`src/rtl/controle_vedacao.sv`:
```
// -----------------------------------------------------------------------------
// controle_vedacao
//
// Sealing-station controller for the bottling line. This is the initiator side
// of the cork-consumption interface: it detects a bottle at the sealer, checks
// cork availability and refill status, drives the sealing actuator for a fixed
// number of cycles, then emits the one-cycle "sealing complete" pulse that the
// cork counter decrements on. It also releases the bottle to the conveyor and
// keeps a saturating count of sealed bottles for display.
//
// Handshake semantics: vedacao_concluida is a one-cycle pulse with no ready
// side. The counter must consume it in the cycle it is high. It is never high
// on two consecutive cycles. It is only ever preceded by exactly TEMPO_VEDACAO
// cycles of atuador_vedacao.
//
// Ports:
//   clk                 in   50 MHz system clock
//   reset               in   asynchronous, active-low reset
//   enable              in   line running; new cycles start only while high
//   garrafa_posicionada in   bottle-at-sealer sensor (level, synchronised)
//   rolha_disponivel    in   counter holds at least one cork
//   dispensador_ativo   in   automatic refill in progress; blocks sealing
//   atuador_vedacao     out  sealing actuator drive
//   vedacao_concluida   out  one-cycle pulse to counter decrement input
//   garrafa_liberada    out  one-cycle pulse to conveyor: bottle may leave
//   erro_sem_rolha      out  waiting for corks (LED)
//   estado              out  current state code (debug / HEX display)
//   total_vedadas       out  completed seals, saturating at MAX_VEDADAS
// -----------------------------------------------------------------------------
module controle_vedacao #(
  parameter logic [25:0] TEMPO_VEDACAO = 26'd25000000,
  parameter logic [13:0] MAX_VEDADAS   = 14'd9999
) (
  input  logic        clk,
  input  logic        reset,
  input  logic        enable,
  input  logic        garrafa_posicionada,
  input  logic        rolha_disponivel,
  input  logic        dispensador_ativo,
  output logic        atuador_vedacao,
  output logic        vedacao_concluida,
  output logic        garrafa_liberada,
  output logic        erro_sem_rolha,
  output logic [2:0]  estado,
  output logic [13:0] total_vedadas
);

  typedef enum logic [2:0] {
    IDLE          = 3'd0,
    VERIFICA      = 3'd1,
    VEDANDO       = 3'd2,
    CONCLUI       = 3'd3,
    AGUARDA_SAIDA = 3'd4,
    SEM_ROLHA     = 3'd5
  } state_t;

  state_t      state_q;
  state_t      state_d;
  logic [25:0] timer_q;
  logic [25:0] timer_d;
  logic        timer_fim;

  // Last actuator cycle: the timer counts 0..TEMPO_VEDACAO-1 inside VEDANDO.
  assign timer_fim = (timer_q == (TEMPO_VEDACAO - 26'd1));

  // ---------------------------------------------------------------------------
  // Next-state and timer logic
  // ---------------------------------------------------------------------------
  always_comb begin
    state_d = state_q;
    timer_d = '0;

    case (state_q)
      IDLE: begin
        if (enable && garrafa_posicionada) begin
          state_d = VERIFICA;
        end
      end

      VERIFICA: begin
        // A refill in progress holds the station here; the cork count is not
        // trusted until the dispenser has finished.
        if (dispensador_ativo) begin
          state_d = VERIFICA;
        end else if (rolha_disponivel) begin
          state_d = VEDANDO;
        end else begin
          state_d = SEM_ROLHA;
        end
      end

      VEDANDO: begin
        // Neither enable nor the sensor can abort a seal once started.
        if (timer_fim) begin
          state_d = CONCLUI;
        end else begin
          timer_d = timer_q + 26'd1;
        end
      end

      CONCLUI: begin
        state_d = AGUARDA_SAIDA;
      end

      AGUARDA_SAIDA: begin
        // Wait for the bottle to leave so the same bottle is never resealed.
        if (!garrafa_posicionada) begin
          state_d = IDLE;
        end
      end

      SEM_ROLHA: begin
        // Operator removing the bottle wins over a simultaneous cork arrival.
        if (!garrafa_posicionada) begin
          state_d = IDLE;
        end else if (rolha_disponivel && !dispensador_ativo) begin
          state_d = VEDANDO;
        end
      end

      default: begin
        // Unused codes 6 and 7 recover to IDLE with all pulses low.
        state_d = IDLE;
      end
    endcase
  end

  // ---------------------------------------------------------------------------
  // State and timer registers
  // ---------------------------------------------------------------------------
  always_ff @(posedge clk or negedge reset) begin
    if (!reset) begin
      state_q <= IDLE;
      timer_q <= '0;
    end else begin
      state_q <= state_d;
      timer_q <= timer_d;
    end
  end

  // ---------------------------------------------------------------------------
  // Registered outputs. Each is decoded from the next state so the registered
  // value lines up exactly with the state the block is in during that cycle.
  // ---------------------------------------------------------------------------
  always_ff @(posedge clk or negedge reset) begin
    if (!reset) begin
      atuador_vedacao   <= 1'b0;
      vedacao_concluida <= 1'b0;
      garrafa_liberada  <= 1'b0;
      erro_sem_rolha    <= 1'b0;
      total_vedadas     <= '0;
    end else begin
      atuador_vedacao   <= (state_d == VEDANDO);
      vedacao_concluida <= (state_d == CONCLUI);
      garrafa_liberada  <= (state_d == CONCLUI);
      erro_sem_rolha    <= (state_d == SEM_ROLHA);
      if ((state_d == CONCLUI) && (total_vedadas < MAX_VEDADAS)) begin
        total_vedadas <= total_vedadas + 14'd1;
      end
    end
  end

  assign estado = state_q;

endmodule

```
`config.mk`:
```
export PLATFORM = asap7
export DESIGN_NAME = controle_vedacao
export DESIGN_NICKNAME = d
export VERILOG_FILES = /design/src/rtl/controle_vedacao.sv
export SDC_FILE = /design/constraint.sdc
export NUM_CORES = 1
export LEC_CHECK = 0
export ABC_AREA = 1
export BUFFER_PORTS_ARGS = -buffer_cell BUFx2_ASAP7_75t_R
export CAP_MARGIN = 20
export CORE_ASPECT_RATIO = 0.7
export CORE_MARGIN = 1.2
export CORE_UTILIZATION = 51
export CORNER = TC
export DETAILED_ROUTE_END_ITERATION = 7
export GPL_TIMING_DRIVEN = 0
export PLACE_DENSITY = 0.71
export SLEW_MARGIN = 30
export SYNTH_ARGS = -nofsm -noshare
export SYNTH_HDL_FRONTEND = slang
export SYNTH_SLANG_ARGS = --single-unit
```
`constraint.sdc`:
```
# times in ps, capacitances in fF
create_clock -name clk -period 815 [get_ports clk]
set_clock_uncertainty 15 [all_clocks]
set_input_delay 81.5 -clock clk [delete_from_list [all_inputs] [get_ports clk]]
set_output_delay 81.5 -clock clk [all_outputs]
set_load 1 [all_outputs]
```
# [Word-level counts from Yosys, hierarchy flattened]
# Index checks and enable logic that the tools add are counted.
# W data, S select, Z words.
[word_totals] regBits=46 input_bits=6 output_inout_bits=21
[op_classes] add_sub_neg=2 order_cmp=1 n_eq_ne=9 n_mux=10 reduce_logical=5
[ops] op="$mux W26" n=2
[ops] op="$add A26 B1 Y26 const B" n=1
[ops] op="$eq A26 B25 Y1 const B" n=1
[ops] op="$mux W3" n=7
[ops] op="$pmux W3 S6" n=1
[ops] op="$add A14 B1 Y14 const B" n=1
[ops] op="$lt A14 B14 Y1 const B" n=1
[ops] op="$eq A3 B2 Y1 const B" n=4
[ops] op="$eq A3 B3 Y1 const B" n=3
[ops] op="$eq A3 B1 Y1 const B" n=1
[ops] op="$logic_and A1 B1 Y1" n=3
[ops] op="$logic_not A3 Y1" n=1
[ops] op="$logic_not A1 Y1" n=1

# [Depth between registers and ports, before layout]
# Gate-level depths: netlist of the first run.
[logic_depth] ltp_word=7 mapped_depth=10 depth_no_buf=10

# [Least setup slack after synthesis of the first run]
# Ideal clock, no wire load.
[synth_timing] path_type="reg2reg" start="register timer_q[16]" end="register timer_q[14]" arrival_time_ps=256.6 t_required_ps=779.7 slack_ps=523.1 path_stages_with_launch=10 period_less_slack_ps=291.9 cell_sequence="DFFASRHQNx1 INVx2 NAND2x1 NOR2x1 NAND2x1 NOR2x2 NAND2x2 NAND2x2 INVx5 AND3x2"
[synth_via] elab_chain_len=3
[synth_rtl] element="from (decl)" line_no="59" source="logic [25:0] timer_q;"
[synth_rtl] element="from (signal assigned)" line_no="137" source="timer_q <= timer_d;"
[synth_rtl] element="$eq A26 B25 Y1" line_no="64" source="assign timer_fim = (timer_q == (TEMPO_VEDACAO - 26'd1));"
[synth_rtl] element="$mux W26" line_no="94" source="if (timer_fim) begin"
[synth_rtl] element="$mux W26" line_no="73" source="case (state_q)"
[synth_rtl] element="named net timer_d[14]" line_no="60" source="logic [25:0] timer_d;"
# The timed path passes the listed nets, and every way through them passes these cells.
# A chain may end at the register's enable or synchronous reset.

# [Worst setup path in the final report of the first run]
[layout_timing] start="register timer_q[16]" end="register timer_q[13]"
# The elaborated chain is that of the path after synthesis.

==> impl_metrics.py, run 1 <==
metrics = {
    "yosys": {
        "synth_top_area_share_pct": 37.1,
        "ys_seq_elements": 46,
        "syn_inst": 356,
        "synth_top_cell_by_area": "DFFASRHQNx1",
        "synth-xor-area-share_pct": 4.09,
        "synthFlopType": "DFFASRHQNx1",
        "synthSimpleGateAreaFrac_pct": 37.7,
        "avgSynthCellArea_um2": 0.132,
        "synth_area_um2": 47.0,
        "async_flop_share_pct": 100,
        "synth_area_leaders": "DFFASRHQNx1 37%, NOR2x1 10%, NAND2x1 8.0%, OAI21x1 7.2%, INVx1 4.7%",
        "synth_comb_area_leader": "simple AND/OR/NAND/NOR gates",
        "synthAdderAreaFrac_pct": 0,
        "yosysWarnings": 1,
        "seq_area_frac_synth_pct": 37.1,
        "synth.most_common_cell": "NOR2x1",
        "synth-compound-area-share_pct": 14.5,
        "synthTopCellsByCount": "56 x NOR2x1, 50 x INVx1, 46 x DFFASRHQNx1",
        "ys_types": 32,
    },
    "floorplanning": {
        "io_pins": 27,
        "dieHeight_um": 10.4,
        "initial_utilization_pct": 52.7,
        "core_um2": 89.2,
        "dieWidth_um": 13.9,
        "rows": 29,
        "die-area_um2": 145,
    },
    "sta": {
        "maxSlewViolCount": 0,
        "fin_setup_tns_ps": 0,
        "min_period_over_period_pct": 39.6,
        "holdWs_ps": 3.93,
        "setup_ws_ps": 492,
        "max_freq_ghz": 3.10,
        "post-route-min-period_ps": 323,
        "final_hold_viol_count": 0,
        "rsz0062_at_grt": "no",
        "setup_viol": 0,
        "worst_pin_slew_ps": 112,
        "slew_headroom_pct": 65.0,
    },
    "final_layout": {
        "synthToLayoutAreaGrowth_pct": 15.0,
        "fin_nets": 442,
        "n_fill_cell": 470,
        "finalNonFillerCells": 495,
        "antennaDiodeCount": 0,
        "drive_gt1_share_pct": 22.4,
    },
    "worst_setup_path": {
        "path_buf_inv": 2,
        "r2r-end": "timer_q[13]",
        "crit_path_end_kind": "register",
        "critPathKind": "register to register",
        "cp_slowest_cell": "DFFASRHQNx1",
        "crit_chain": "INVx2, NAND2x1, NOR2x1, NAND2x1, NOR2x2, NAND2x2, NAND2x2, INVx5, AND3x2",
        "worstPathArrival_ps": 350,
        "cp-start-kind": "register",
        "worstRegToRegCells": 9,
        "worstPathRequired_ps": 842,
        "r2r_start": "timer_q[16]",
        "max_stage_delay_ps": 87,
        "crit_path_max_fanout": 8,
        "path_delay_family": "simple AND/OR/NAND/NOR gates",
        "endpoint": "timer_q[13]",
        "critPathLaunch": "timer_q[16]",
        "reg2reg_slack_ps": 492,
        "cp.depth": 9,
    },
    "detailed_routing": {
        "vias_per_cell": 6.46,
        "wl_per_cell_um": 1.74,
        "ant_nets": 0,
        "first_iter_violations": 106,
        "drc_errors": 0,
        "firstDrtPassIters": 3,
        "vias": 3200,
        "wirelength_um": 862,
    },
    "placed_design": {
        "dp.final_hpwl_um": 672,
        "dp_slack_ps": 497,
        "dp_cells": 485,
        "place_congestion": 0.585,
        "port_buffers": 26,
    },
    "run": {
        "cap_violations": 0,
    },
    "grt": {
        "gr-total-overflow": 0,
        "grt_pass1_vias": 2934,
        "grt_use_total_pct": 7.62,
        "grt_pass1_wl_um": 1410,
        "grt_max_degree": 47,
    },
    "clocking": {
        "htreeDepth": 2,
        "cts-root-buf": "BUFx4",
        "clock_latency_ps": 59,
        "clk_pin_slew_ps": 28,
        "cts_setup_buffers": 0,
        "cts.sinks": 46,
        "cts-hold-fix-buffers": 0,
        "cts_tree": "built",
        "clk_path_buf_depth": 2,
        "cts_resized": 0,
        "cts_made_buffers": 5,
    },
    "power_and_ir_drop": {
        "peakVddDrop_mv": 0.940,
        "power.density_nw_per_um2": 2350,
        "p_leak_nw": 39.1,
    },
    "outcome": {
        "outcome": "completed",
    },
    "min_path": {
        "hp-class": "primary input to asynchronous set/reset pin",
    },
}
## worst reg2reg max path, stage delays in order, from the launching register on
cell and delay, ps:
DFFASRHQNx1 87, INVx2 22, NAND2x1 22, NOR2x1 20, NAND2x1 21, NOR2x2 19
NAND2x2 21, NAND2x2 31, INVx5 20, AND3x2 30
## cells by family after synthesis
| logic type | Yosys count |
|---|---|
| buffers and inverters | 62 |
| other | 1 |
| AND/OR/NAND/NOR | 177 |
| flip-flops | 46 |
| XOR/XNOR | 12 |
| AO/OA/AOI/OAI | 58 |
## sequential cells by signal, summed over array words and instances, names as in the netlist
register          cells
estado                3
garrafa_liberada      1
total_vedadas        14
erro_sem_rolha        1
atuador_vedacao       1
timer_q              26
## metal layers
| metal | wire [µm] | up-vias | part of all wire, % | track usage (%) |
|---|---|---|---|---|
| M4 | 76 | 25 | 8.8 | 2.23 |
| M7 | 0 | - | 0 | 0 |
| M3 | 386 | 152 | 45 | 13.5 |
| M6 | 0 | 0 | 0 | 0 |
| M2 | 384 | 1783 | 45 | 20.0 |
| M1 | - | 1240 | - | - |
| M5 | 15 | 0 | 1.7 | 1.56 |
## power by group
part           switching [W]  internal, W
clock network      0.0000222    0.0000209
logic              0.0000231    0.0000128
registers         0.00000446    0.0000433
## layout make-up
| cell class | count | area, µm² | area share, % |
|---|---|---|---|
| plain buffers | 8 | 0.612 | 1.13 |
| clock buffers | 7 | 0.889 | 1.64 |
| clock inverters | 1 | 0.0875 | 0.162 |
| inverters | 54 | 2.46 | 4.56 |
| multi-input cells | 247 | 26.5 | 48.9 |
| flip-flops and latches | 46 | 17.4 | 32.2 |
| well taps | 58 | 1.69 | 3.13 |
| tie cells | 46 | 2.01 | 3.72 |
| repair buffers | 28 | 2.42 | 4.48 |
## cells in the final DEF (no fill, tap or decap), types with 2 or more instances in the layout
master       synthesis  routed
NOR2x1              56      56
INVx1               50      50
DFFASRHQNx1         46      46
TIEHIx1              1      46
NAND2x1             43      43
BUFx2                6      32
OAI21x1             29      29
AND3x1              19      19
AOI21x1             16      16
AND2x2              14      14
NAND3x1             12      12
XOR2x2              11      11
NOR3x1               8       8
NAND2x2              5       5
OR4x1                5       5
OA21x2               5       5
BUFx4                0       5
OR2x2                4       4
INVx2                3       3
NOR2x2               3       3
AO21x1               3       3
AND4x1               3       3
BUFx3                2       2
OA211x2              2       2
AND3x2               2       2
BUFx12f              0       2
## through the flow
step / power, W / utilization (%) / cell area [µm²]
2_1_floorplan: 0.0000754 / - / 49.0
3_3_place_gp: 0.0000840 / 58.9 / 52.6
3_5_place_dp: 0.0000842 / 58.9 / 52.6
4_1_cts: 0.000127 / 60.0 / 53.6
5_1_grt: 0.000132 / 60.6 / 54.1
6_report: 0.000127 / 60.6 / 54.1
## worst min path at each step
stage	from	end	slack (ps)
after CTS	garrafa_posicionada	estado[0]	34
final	reset	total_vedadas[5]	4
after global routing	reset	total_vedadas[12]	1
after detailed placement	total_vedadas[13]	total_vedadas[13]	48
after global placement	total_vedadas[13]	total_vedadas[13]	46
after floorplan	total_vedadas[13]	total_vedadas[13]	44
Note: power is estimated with default switching activity, not from simulation.
==> run 2: changes to the inputs <==
PLACE_DENSITY = 0.74   (was 0.71)
clock period = 290 ps   (was 815 ps; I/O delays follow)
==> run 2 against run 1 <==
Effect of this change: register-to-register slack worse by 490 ps; routed wire length increased by 11%; clock power rose to 2.9 times the previous value; maximum frequency grew 12%; first-iteration DRC count shrank 64%; largest cell class unchanged; largest power group unchanged; highest routed layer unchanged.
==> impl_metrics.py, run 2 (synthesis results as in run 1) <==
metrics = {
    "final_layout": {
        "fin_area_um2": 59.5,
        "synthToLayoutAreaGrowth_pct": 26.5,
        "top_register": "timer_q",
        "fin_nets": 490,
        "final_cell_mix": "51 x NOR2x1, 49 x INVx1, 46 x DFFASRHQNx1, 46 x TIEHIx1, 41 x NAND2x1",
        "ff_latch_area_um2": 17.4,
        "final_common_cell": "NOR2x1",
        "multiInputGateArea_um2": 27.4,
        "largest_reg_flops": 26,
        "fin_util_pct": 66.6,
        "antennaDiodeCount": 0,
        "n_fill_cell": 464,
        "drive_gt1_share_pct": 32.2,
    },
    "sta": {
        "worst_pin_slew_ps": 72.2,
        "post-route-min-period_ps": 288,
        "max_freq_ghz": 3.47,
        "rsz0062_at_grt": "yes",
        "holdWs_ps": 2.27,
        "maxSlewViolCount": 0,
        "slew_headroom_pct": 77.4,
        "fin_setup_tns_ps": 0,
        "min_period_over_period_pct": 99.3,
        "final_hold_viol_count": 0,
        "setup_viol": 0,
        "setup_ws_ps": 2.06,
    },
    "clocking": {
        "clk_path_buf_depth": 2,
        "cts.sinks": 46,
        "htreeDepth": 2,
        "cts-root-buf": "BUFx4",
        "clk_pin_slew_ps": 27,
        "clock_latency_ps": 59,
        "cts_tree": "built",
        "cts_made_buffers": 5,
    },
    "grt": {
        "grt_pass1_wl_um": 1480,
        "grt_pass1_vias": 3082,
        "grt_max_degree": 47,
        "grt_use_total_pct": 7.93,
        "gr-total-overflow": 0,
    },
    "placed_design": {
        "place_congestion": 0.552,
        "dp_slack_ps": -28.9,
        "dp.final_hpwl_um": 671,
        "port_buffers": 26,
        "placed_cell_area_um2": 52.7,
    },
    "floorplanning": {
        "core_um2": 89.2,
        "io_pins": 27,
        "initial_utilization_pct": 52.7,
        "rows": 29,
        "dieWidth_um": 13.9,
        "die-area_um2": 145,
        "dieHeight_um": 10.4,
    },
    "worst_setup_path": {
        "critPathKind": "register to register",
        "worstPathArrival_ps": 313,
        "r2r-end": "total_vedadas[10]",
        "r2r_start": "timer_q[10]",
        "crit_path_end_kind": "register",
        "reg2reg_slack_ps": 2,
        "max_stage_delay_ps": 78,
        "crit_chain": "BUFx3, NAND2x1, NOR2x1, NAND2x1, NOR2x1, NAND3x2, OAI21x1, OAI21x1",
        "worstRegToRegCells": 8,
        "path_delay_family": "simple AND/OR/NAND/NOR gates",
        "cp_slowest_cell": "DFFASRHQNx1",
        "crit_path_max_fanout": 5,
        "cp-start-kind": "register",
        "worstPathRequired_ps": 315,
        "path_buf_inv": 1,
    },
    "power_and_ir_drop": {
        "intPower_w": 0.000239,
        "p_seq_share_pct": 34.3,
        "switching_power_w": 0.000153,
        "p_comb_share_pct": 33.8,
        "clockPowerShare_pct": 31.8,
        "p_leak_nw": 49.5,
        "switching_share_pct": 39.0,
        "peakVddDrop_mv": 2.83,
        "power.density_nw_per_um2": 6590,
    },
    "detailed_routing": {
        "wl_m2_um": 398,
        "vias_per_cell": 6.41,
        "first_iter_violations": 38,
        "m3_length_um": 443,
        "wirelength_um": 954,
        "drc_errors": 0,
        "wl_per_cell_um": 1.76,
        "ant_nets": 0,
        "firstDrtPassIters": 4,
        "wl_m4_um": 98,
        "vias": 3483,
    },
    "min_path": {
        "hp-class": "primary input to register",
        "hp-start": "garrafa_posicionada",
        "min_to": "atuador_vedacao",
        "holdPathStages": 4,
    },
    "outcome": {
        "outcome": "completed",
    },
    "run": {
        "cap_violations": 0,
    },
}
[run 2: worst max path at each step]
stage           startpoint           endpoint  slack, ps  depth (start not counted)
2_1_floorplan  timer_q[16]        timer_q[14]         -2                          9
3_3_place_gp   timer_q[16]        timer_q[14]        -25                          9
3_5_place_dp    timer_q[0]        timer_q[13]        -29                          8
4_1_cts        timer_q[12]   total_vedadas[7]         -1                          6
5_1_grt         timer_q[0]   total_vedadas[1]         -7                          7
6_report       timer_q[10]  total_vedadas[10]          2                          8
[run 2: power groups by stage]
stage	registers (W)	clock network, W	logic, W
3_3_place_gp	0.000137	0	0.0000975
3_5_place_dp	0.000138	0	0.0000985
6_report	0.000134	0.000125	0.000133
2_1_floorplan	0.000136	0	0.0000750
5_1_grt	0.000136	0.000132	0.000140
4_1_cts	0.000134	0.000126	0.000125
[run 2: worst register-to-register path, stage by stage, from the launching register on]
cell and delay, ps:
DFFASRHQNx1 78, BUFx3 30, NAND2x1 12, NOR2x1 15, NAND2x1 18, NOR2x1 28, NAND3x2 43, OAI21x1 21
OAI21x1 11
[run 2: final cells by class]
cell class | count | area share [%]
clock inverters | 1 | 0.123
repair buffers | 75 | 11.3
well taps | 58 | 2.84
flip-flops and latches | 46 | 29.3
multi-input cells | 248 | 46.1
clock buffers | 7 | 1.54
tie cells | 46 | 3.38
plain buffers | 8 | 1.18
inverters | 54 | 4.19
[run 2: metrics by stage]
step	power (W)	instances
2_1_floorplan	0.000211	401
3_3_place_gp	0.000235	485
3_5_place_dp	0.000236	485
4_1_cts	0.000384	515
5_1_grt	0.000407	543
6_report	0.000392	543
[run 2: timing repair]
item / CTS / global route
setup buffers: 16 / 21
gates resized for setup: 7 / 8
pin swaps: 3 / 9
gates cloned: 0 / 1
hold endpoints to repair: 36 / 7
hold buffers: 6 / 4
endpoints found under the setup margin: 30 / 30
[run 2: layer usage]
layer / track usage, % / vias to the layer above / part of all wire [%]
M4: 2.04 / 20 / 10
M1: - / 1335 / -
M3: 14.6 / 205 / 46
M6: 0 / 0 / 0
M7: 0 / - / 0
M2: 20.9 / 1923 / 42
M5: 1.15 / 0 / 1.5
